--- config.mk ---
export PLATFORM = ihp-sg13g2
export DESIGN_NAME = systolic_ctrl
export DESIGN_NICKNAME = d
export VERILOG_FILES = /design/src/rtl/systolic_ctrl.sv
export SDC_FILE = /design/constraint.sdc
export NUM_CORES = 1
export LEC_CHECK = 0
export ABC_AREA = 1
export CORE_ASPECT_RATIO = 0.6
export CORE_MARGIN = 20
export CORE_UTILIZATION = 35
export CTS_CLUSTER_SIZE = 5
export DETAILED_ROUTE_END_ITERATION = 8
export DONT_BUFFER_PORTS = 1
export PLACE_DENSITY = 0.54
export SYNTH_ARGS = -nofsm -noshare
export SYNTH_HDL_FRONTEND = slang
export SYNTH_SLANG_ARGS = --single-unit
--- constraint.sdc ---
create_clock -name clk -period 3.7 [get_ports clk]
set_input_delay 0.37 -clock clk [delete_from_list [all_inputs] [get_ports clk]]
set_output_delay 0.37 -clock clk [all_outputs]
set_load 0.005 [all_outputs]
--- src/rtl/systolic_ctrl.sv ---
`default_nettype none
// ============================================================================
// Module   : systolic_ctrl
// Purpose  : Sequencer for an N x N output-stationary systolic multiply array.
//            Buffers operand matrices A and B, clears the array accumulators,
//            drives the skewed west (A) and north (B) operand wavefront,
//            waits out the drain period, then captures the accumulators and
//            presents them on a valid/ready result port.
// Options  : SYSTOLIC_CTRL_PERF_EN adds the perf_jobs / perf_busy counters.
// Revision : 1.0  initial release
// ============================================================================
module systolic_ctrl #(
    parameter int N         = 4,
    parameter int DATA_W    = 8,
    parameter int ACC_W     = 16,
    parameter int DRAIN_CYC = 2 * N
) (
    input  logic                   clk,
    input  logic                   rst_n,
    input  logic                   wr_en,
    input  logic                   wr_sel,
    input  logic [$clog2(N)-1:0]   wr_row,
    input  logic [N*DATA_W-1:0]    wr_data,
    input  logic                   start,
    output logic                   busy,
    output logic                   arr_clr,
    output logic [N*DATA_W-1:0]    arr_a_in,
    output logic [N*DATA_W-1:0]    arr_b_in,
    input  logic [N*N*ACC_W-1:0]   arr_c,
    output logic                   res_valid,
    input  logic                   res_ready,
    output logic [N*N*ACC_W-1:0]   res_data
`ifdef SYSTOLIC_CTRL_PERF_EN
    ,
    output logic [15:0]            perf_jobs,
    output logic [31:0]            perf_busy
`endif
);

    // Counter is shared by FEED (0..3N-3) and DRAIN (0..DRAIN_CYC-1).
    localparam int c_cnt_w      = $clog2(3 * N + DRAIN_CYC);
    localparam int c_feed_last  = 3 * N - 3;
    localparam int c_drain_last = DRAIN_CYC - 1;

    localparam logic [2:0] c_st_idle    = 3'd0;
    localparam logic [2:0] c_st_clear   = 3'd1;
    localparam logic [2:0] c_st_feed    = 3'd2;
    localparam logic [2:0] c_st_drain   = 3'd3;
    localparam logic [2:0] c_st_capture = 3'd4;
    localparam logic [2:0] c_st_done    = 3'd5;

    logic [2:0]               r_state;
    logic [c_cnt_w-1:0]       r_cnt;
    logic                     r_busy;
    logic                     r_clr;
    logic                     r_valid;
    logic [N*DATA_W-1:0]      r_a_edge;
    logic [N*DATA_W-1:0]      r_b_edge;
    logic [N*N*ACC_W-1:0]     r_res;
    logic [N*DATA_W-1:0]      r_a_buf [N];
    logic [N*DATA_W-1:0]      r_b_buf [N];

    logic                     w_load_feed;
    logic [c_cnt_w-1:0]       w_t_next;
    logic [N*DATA_W-1:0]      w_a_edge;
    logic [N*DATA_W-1:0]      w_b_edge;

    // Wavefront index of the FEED cycle that begins at the coming edge.
    always_comb begin
        w_load_feed = 1'b0;
        w_t_next    = '0;
        if (r_state == c_st_clear) begin
            w_load_feed = 1'b1;
        end else if (r_state == c_st_feed && r_cnt != c_cnt_w'(c_feed_last)) begin
            w_load_feed = 1'b1;
            w_t_next    = r_cnt + c_cnt_w'(1);
        end
    end

    // Skewed edge values: lane i carries element k when t == i + k.
    always_comb begin
        w_a_edge = '0;
        w_b_edge = '0;
        if (w_load_feed) begin
            for (int i = 0; i < N; i++) begin
                for (int k = 0; k < N; k++) begin
                    if (w_t_next == c_cnt_w'(i + k)) begin
                        w_a_edge[i*DATA_W +: DATA_W] = r_a_buf[i][k*DATA_W +: DATA_W];
                        w_b_edge[i*DATA_W +: DATA_W] = r_b_buf[k][i*DATA_W +: DATA_W];
                    end
                end
            end
        end
    end

    // Operand row buffers; written only while idle, kept across jobs.
    always_ff @(posedge clk) begin
        if (!rst_n) begin
            for (int i = 0; i < N; i++) begin
                r_a_buf[i] <= '0;
                r_b_buf[i] <= '0;
            end
        end else if (r_state == c_st_idle && wr_en && (int'(wr_row) < N)) begin
            if (wr_sel) begin
                r_b_buf[wr_row] <= wr_data;
            end else begin
                r_a_buf[wr_row] <= wr_data;
            end
        end
    end

    // Job sequencer with registered edge, clear and result outputs.
    always_ff @(posedge clk) begin
        if (!rst_n) begin
            r_state  <= c_st_idle;
            r_cnt    <= '0;
            r_busy   <= 1'b0;
            r_clr    <= 1'b1;
            r_valid  <= 1'b0;
            r_a_edge <= '0;
            r_b_edge <= '0;
            r_res    <= '0;
        end else begin
            r_clr    <= 1'b0;
            r_a_edge <= w_a_edge;
            r_b_edge <= w_b_edge;
            case (r_state)
                c_st_idle: begin
                    if (start) begin
                        r_state <= c_st_clear;
                        r_busy  <= 1'b1;
                        r_clr   <= 1'b1;
                    end
                end
                c_st_clear: begin
                    r_state <= c_st_feed;
                    r_cnt   <= '0;
                end
                c_st_feed: begin
                    if (r_cnt == c_cnt_w'(c_feed_last)) begin
                        r_state <= c_st_drain;
                        r_cnt   <= '0;
                    end else begin
                        r_cnt <= r_cnt + c_cnt_w'(1);
                    end
                end
                c_st_drain: begin
                    if (r_cnt == c_cnt_w'(c_drain_last)) begin
                        r_state <= c_st_capture;
                        r_cnt   <= '0;
                    end else begin
                        r_cnt <= r_cnt + c_cnt_w'(1);
                    end
                end
                c_st_capture: begin
                    r_res   <= arr_c;
                    r_valid <= 1'b1;
                    r_state <= c_st_done;
                end
                c_st_done: begin
                    // res_valid is always high here, so ready alone completes it.
                    if (res_ready) begin
                        r_valid <= 1'b0;
                        r_busy  <= 1'b0;
                        r_state <= c_st_idle;
                    end
                end
                default: begin
                    r_state <= c_st_idle;
                    r_busy  <= 1'b0;
                    r_valid <= 1'b0;
                    r_cnt   <= '0;
                end
            endcase
        end
    end

    assign busy      = r_busy;
    assign arr_clr   = r_clr;
    assign arr_a_in  = r_a_edge;
    assign arr_b_in  = r_b_edge;
    assign res_valid = r_valid;
    assign res_data  = r_res;

`ifdef SYSTOLIC_CTRL_PERF_EN
    logic [15:0] r_perf_jobs;
    logic [31:0] r_perf_busy;

    // Completed-job count (wrapping) and busy-cycle count (saturating).
    always_ff @(posedge clk) begin
        if (!rst_n) begin
            r_perf_jobs <= '0;
            r_perf_busy <= '0;
        end else begin
            if (r_state == c_st_done && res_ready) begin
                r_perf_jobs <= r_perf_jobs + 16'd1;
            end
            if (r_busy && r_perf_busy != 32'hFFFF_FFFF) begin
                r_perf_busy <= r_perf_busy + 32'd1;
            end
        end
    end

    assign perf_jobs = r_perf_jobs;
    assign perf_busy = r_perf_busy;
`endif

endmodule
`default_nettype wire

==> results.cfg, run 1 <==
[route]
wl_metal3_mm = 66.7
wl_metal4_mm = 2.63
first_iter_violations = 960
vias = 20886
wl_per_cell_um = 35.0
ant_nets = 0
finalWirelength_mm = 129
wl_metal2_mm = 59.7
drcViolationCount = 0
drt-pass1-iter-count = 5
viasPerCell = 5.66

[timing]
finalSetupViolCount = 0
fmax_mhz = 431
setup_tns_ps = 0
fin_crit_sh_pct = 62.7
fin_skew_ps = 19.2
grt_setup_unrepaired = false
fin_crit_ps = 2320
slew_headroom_pct = 68.5
drv_fanout = 1
maxSlewViolCount = 0
final_hold_viol_count = 0
worstMarginPinSlew_ps = 790

[cells_and_area]
fin_cells = 3688
area_growth_pct = 28.1
antennaDiodeCount = 0
fill_cells = 7727
stdcell_area_sq_mm = 0.0608
drive_above_1_share_pct = 7.32
fin_nets = 3975

[floorplan]
die_h_um = 325
fp.coreArea_sq_mm = 0.133
num_io_pins = 619
num_rows = 74
dieArea_sq_mm = 0.168
die_w_um = 515
initial_core_util_pct = 35.7
nWellTaps = 0

[synth]
synth_warnings = 1
yosys-top-cells-area = dfrbpq_1 61%, o21ai_1 9.9%, nand2_1 7.7%
synthFlopType = dfrbpq_1
syn_avg_cell_area_sq_um = 17.0
synth_cell_types = 29
synth_seq_cells = 587
ys_seq_area_share_pct = 60.6
syn_inst = 2793
yosysTopAreaCellShare_pct = 60.6
synth_top_cell_by_area = dfrbpq_1
synth_area_sq_mm = 0.0475

[clock_network]
cts_tree = done
cts_buffers = 167
path_clk_slew_ps = 20
clock_path_buffers = 4
h-tree-depth = 5
worstSkewPairLatency_ps = 410
clockRootBuffer = buf_16
clock_sinks = 587

[outcome]
violations = max-fanout violations
status = finished with violations

[global_route]
grt_pass1_wl_mm = 178
grt_pass1_vias = 21176
grt_max_degree = 267
grt_overflow = 0
grt_use_total_pct = 9.61
antenna_found_initial = 2

[pwr]
p_clk_share_pct = 48.3
power_leakage_uw = 4.91
seq_power_share_pct = 46.8
internal_power_uw = 16300
switchingPower_uw = 3530
peakVddDrop_uv = 13800
p_sw_share_pct = 17.8
powerDensity_mw_per_mm2 = 327
combPwrFrac_pct = 4.9

[placed_design]
place_area_sq_mm = 0.0509
detailed_place_hpwl_mm = 101
gp_congestion = 0.566
dpl.cell_count = 3396
numPortBuffers = 0

[critical_path]
path_max_fanout = 8
cp_slowest_stage_delay_ps = 600
end_kind = register
slowest_stage = nor3_1
crit_required_ps = 3980
cp_data_arrival_time_ps = 2600
crit_top_cell = nor2_1
critPathKind = reg -> reg
crit_chain = inv_2, nor2_1, inv_1, nor3_1, nor2b_2, buf_1, nand2_2, nand2_1, nor2_1, nor2_2
start_kind = register

[run]
max-cap-violations = 0

[min_path]
hold_path_class = in -> reg
==> stage by stage <==
step           utilization, %  worst slack, ps  hold WS [ps]  total power, uW
2_1_floorplan               -             2420           264             9960
3_3_place_gp             38.3             1580           276            10300
3_5_place_dp             38.3             1490           280            10300
4_1_cts                  44.5             1520         0.839            19900
5_1_grt                  45.7             1360        -0.530            20400
6_report                 45.7             1380          89.8            19900
==> registers in the layout (all words and copies together), names as in the netlist <==
register / count
arr_b_in: 32
res_data: 256
arr_a_in: 32
r_state: 3
busy: 1
r_cnt: 5
r_a_buf: 128
res_valid: 1
r_b_buf: 128
arr_clr: 1
==> layout by cell type (no fill, tap or decap), types with 34 or more instances in the layout <==
cell type and n:
nor2b_1 34, dlygate4sd3_1 114, buf_16 177, dfrbpq_1 587
nand3_1 66, tiehi 587, nor2_1 104, nand2_1 501
inv_1 305, o21ai_1 519, nand2_2 43, a21oi_1 282
buf_1 236, nand4_1 70
==> synthesized netlist by cell type (43+ instances only) <==
library cell / number
nand2_2: 43
inv_1: 305
nand3_1: 66
nand4_1: 70
a21oi_1: 282
dfrbpq_1: 587
nand2_1: 501
buf_2: 53
o21ai_1: 519
buf_1: 101
nor2_1: 104
==> per-layer routing <==
layer   vias to the layer above  GRT usage [%]  part of all wire, %
Metal3                      330           18.3                   52
Metal4                       14              0                  2.0
Metal5                        -              0                 0.11
Metal1                    10751              -                    -
Metal2                     9791           20.2                   46
==> final timing paths <==
check | startpoint | end | slack [ps] | cells past startpoint
worst max register to register | r_cnt[0] | arr_b_in[15] | 1380 | 10
worst max-delay path | r_cnt[0] | arr_b_in[15] | 1380 | 10
worst min register to register | r_a_buf[0][5] | r_a_buf[0][5] | 280 | 2
worst min-delay path | wr_data[23] | r_a_buf[3][23] | 90 | 2
==> kinds of logic (layout without fill, tap and decap cells) <==
logic type / Yosys count / count (layout) / share of synthesized area [%]
buf+inv: 536 / 845 / 9.09
simple gates: 855 / 855 / 14.6
flops: 587 / 587 / 60.6
xor+xnor: 1 / 1 / 0.0306
other cells: 1 / 587 / 0.0153
compound gates: 813 / 813 / 15.7
==> power groups by stage <==
stage | Clock (uW) | Sequential, uW | Combinational, uW
2_1_floorplan | 0 | 9230 | 723
3_3_place_gp | 0 | 9360 | 892
3_5_place_dp | 0 | 9360 | 893
4_1_cts | 9660 | 9300 | 908
5_1_grt | 9970 | 9320 | 1130
6_report | 9590 | 9300 | 976
==> layout make-up <==
class / count / area [sq um] / area share (%)
sequential: 587 / 28800 / 47.3
multi-input combinational: 1669 / 14400 / 23.7
clock buffer: 178 / 8050 / 13.2
tie: 587 / 4260 / 7.01
timing repair buffer: 352 / 3590 / 5.91
inverter: 315 / 1740 / 2.87
==> worst max-delay path, delay by kind of cell (launching register included) <==
kind / cells / cell delay (ps)
AND/OR/NAND/NOR: 7 / 1430
buffers and inverters: 3 / 510
flip-flops: 1 / 270
==> timing repair <==
item	4_1_cts	5_1_grt
resized for setup	0	0
endpoints found under the hold margin	16	103
setup buffers	0	0
hold buffers	11	103
Note: power is estimated with default switching activity, not from simulation.
==> run 2, diff against run 1 <==
--- a/config.mk
+++ b/config.mk
@@ -12,7 +12,7 @@
 export CTS_CLUSTER_SIZE = 5
 export DETAILED_ROUTE_END_ITERATION = 8
 export DONT_BUFFER_PORTS = 1
-export PLACE_DENSITY = 0.54
+export PLACE_DENSITY = 0.56
 export SYNTH_ARGS = -nofsm -noshare
 export SYNTH_HDL_FRONTEND = slang
 export SYNTH_SLANG_ARGS = --single-unit
==> constraint.sdc (replaced) <==
create_clock -name clk -period 2.12 [get_ports clk]
set_input_delay 0.212 -clock clk [delete_from_list [all_inputs] [get_ports clk]]
set_output_delay 0.212 -clock clk [all_outputs]
set_load 0.005 [all_outputs]
==> run 2 against run 1 <==
Compared with the run above:
- via count rose by 6.0%
- non-clock buffer count rose by 224
- die area did not move
- first-iteration DRC count rose by 32%
- critical endpoint is now arr_b_in[24]
- sequential power rose by 74%
- largest cell class unchanged
- critical path type unchanged
- the run still ends with max-fanout violations unresolved
- critical path depth did not move
- global-route usage rose by 0.68 points
- clock power rose by 74%
- combinational power rose by 110%
- largest power group unchanged
- final area rose by 5.6%
- sequential share of layout area fell by 2.5 points
==> results.cfg, run 2 (same netlist as run 1, synthesis figures left out) <==
[floorplan]
fp.coreArea_sq_mm = 0.133
nWellTaps = 0
dieArea_sq_mm = 0.168
die_w_um = 515
initial_core_util_pct = 35.7
num_io_pins = 619
num_rows = 74
die_h_um = 325

[timing]
maxSlewViolCount = 0
fin_crit_sh_pct = 93.3
finalSetupViolCount = 0
grt_setup_unrepaired = false
worstMarginPinSlew_ps = 491
setup_tns_ps = 0
final_hold_viol_count = 0
fin_skew_ps = 29.4
drv_fanout = 1
slew_headroom_pct = 80.4
fmax_mhz = 506
fin_crit_ps = 1980

[critical_path]
end_kind = register
crit_required_ps = 2370
start_kind = register
crit_start = r_cnt[0]
path_max_fanout = 7
cp_data_arrival_time_ps = 2230
rr_startpoint = r_cnt[0]
critPathKind = reg -> reg

[pwr]
power_leakage_uw = 4.78
seq_power_share_pct = 46.4
p_clk_share_pct = 47.8
peakVddDrop_uv = 24900
p_sw_share_pct = 17.9
switchingPower_uw = 6280
combPwrFrac_pct = 5.8
internal_power_uw = 28700
powerDensity_mw_per_mm2 = 546

[route]
ant_nets = 0
first_iter_violations = 1268
drt-pass1-iter-count = 4
vias = 22147
wl_per_cell_um = 35.0
drcViolationCount = 0
finalWirelength_mm = 137
viasPerCell = 5.66

[cells_and_area]
drive_above_1_share_pct = 7.80
largest_reg_flops = 256
fin_nets = 4199
antennaDiodeCount = 0
area_growth_pct = 35.2
mostFrequentLayoutCells = 587 x dfrbpq_1, 587 x tiehi, 519 x o21ai_1
fill_cells = 7465
post-route-util_pct = 48.3

[clock_network]
cts_tree = done
worstSkewPairLatency_ps = 420
path_clk_slew_ps = 20
clockRootBuffer = buf_16
clock_path_buffers = 4
cts_resized = 0
cts_buffers = 167
clock_sinks = 587
h-tree-depth = 5

[global_route]
grt_pass1_wl_mm = 191
grt_overflow = 0
grt_max_degree = 267
grt_use_total_pct = 10.3
antenna_found_initial = 1
grt_pass1_vias = 22723

[outcome]
status = finished with violations
violations = max-fanout violations

[min_path]
hold_path_class = in -> reg
worstHoldStart = rst_n

[run]
max-cap-violations = 0

[placed_design]
detailed_place_hpwl_mm = 104
numPortBuffers = 0
gp_congestion = 0.560
run 2: stage by stage:
stage / cells / total power, uW / worst slack (ps) / instance area, sq um / hold WS (ps)
global route: 3912 / 35900 / 51.0 / 64200 / 3.98
CTS: 3909 / 35100 / 232 / 64100 / 0.534
floorplan: 3379 / 17400 / 844 / 51700 / 264
global placement: 3444 / 18000 / 239 / 51400 / 276
finish: 3912 / 35000 / 142 / 64200 / 19.5
detailed placement: 3444 / 18000 / 230 / 51400 / 279
run 2: what timing repair did:
| action | CTS | global route |
|---|---|---|
| setup buffers | 0 | 0 |
| hold buffers | 287 | 3 |
| endpoints found under the hold margin | 363 | 3 |
run 2: power by group through the flow:
stage / sequential, uW / clock (uW) / combinational [uW]
floorplan: 16100 / 0 / 1260
global placement: 16300 / 0 / 1620
detailed placement: 16300 / 0 / 1630
CTS: 16200 / 16800 / 2020
global route: 16300 / 17400 / 2310
finish: 16200 / 16700 / 2030
run 2: area by class of cell:
cell class	count	area, sq um	area share [%]
flip-flops and latches	587	28800	44.8
repair buffers	576	6970	10.9
multi-input cells	1669	14400	22.4
tie cells	587	4260	6.64
clock buffers	178	8050	12.5
inverters	315	1740	2.72
run 2: metal layers:
layer,wire (um),global-route usage (%),vias to the layer above
Metal1,-,-,11212
Metal3,69700,19.2,481
Metal4,3540,0.276,18
Metal5,241,0.0442,-
Metal2,63300,21.9,10436
run 2: critical path, stage by stage (launching register included):
cell,delay [ps]
dfrbpq_1,270
nand2_2,160
nand2b_1,70
nand3_1,120
nor3_1,380
buf_1,240
buf_1,260
nand2_1,150
nand2_1,60
nor2_1,40
a21oi_1,80
run 2: path summary, 6_finish.rpt:
| path | endpoint | slack, ps | cells past startpoint |
|---|---|---|---|
| max | arr_b_in[24] | 140 | 10 |
| min | r_cnt[0] | 20 | 2 |
| max reg2reg | arr_b_in[24] | 140 | 10 |
| min reg2reg | arr_b_in[22] | 280 | 2 |
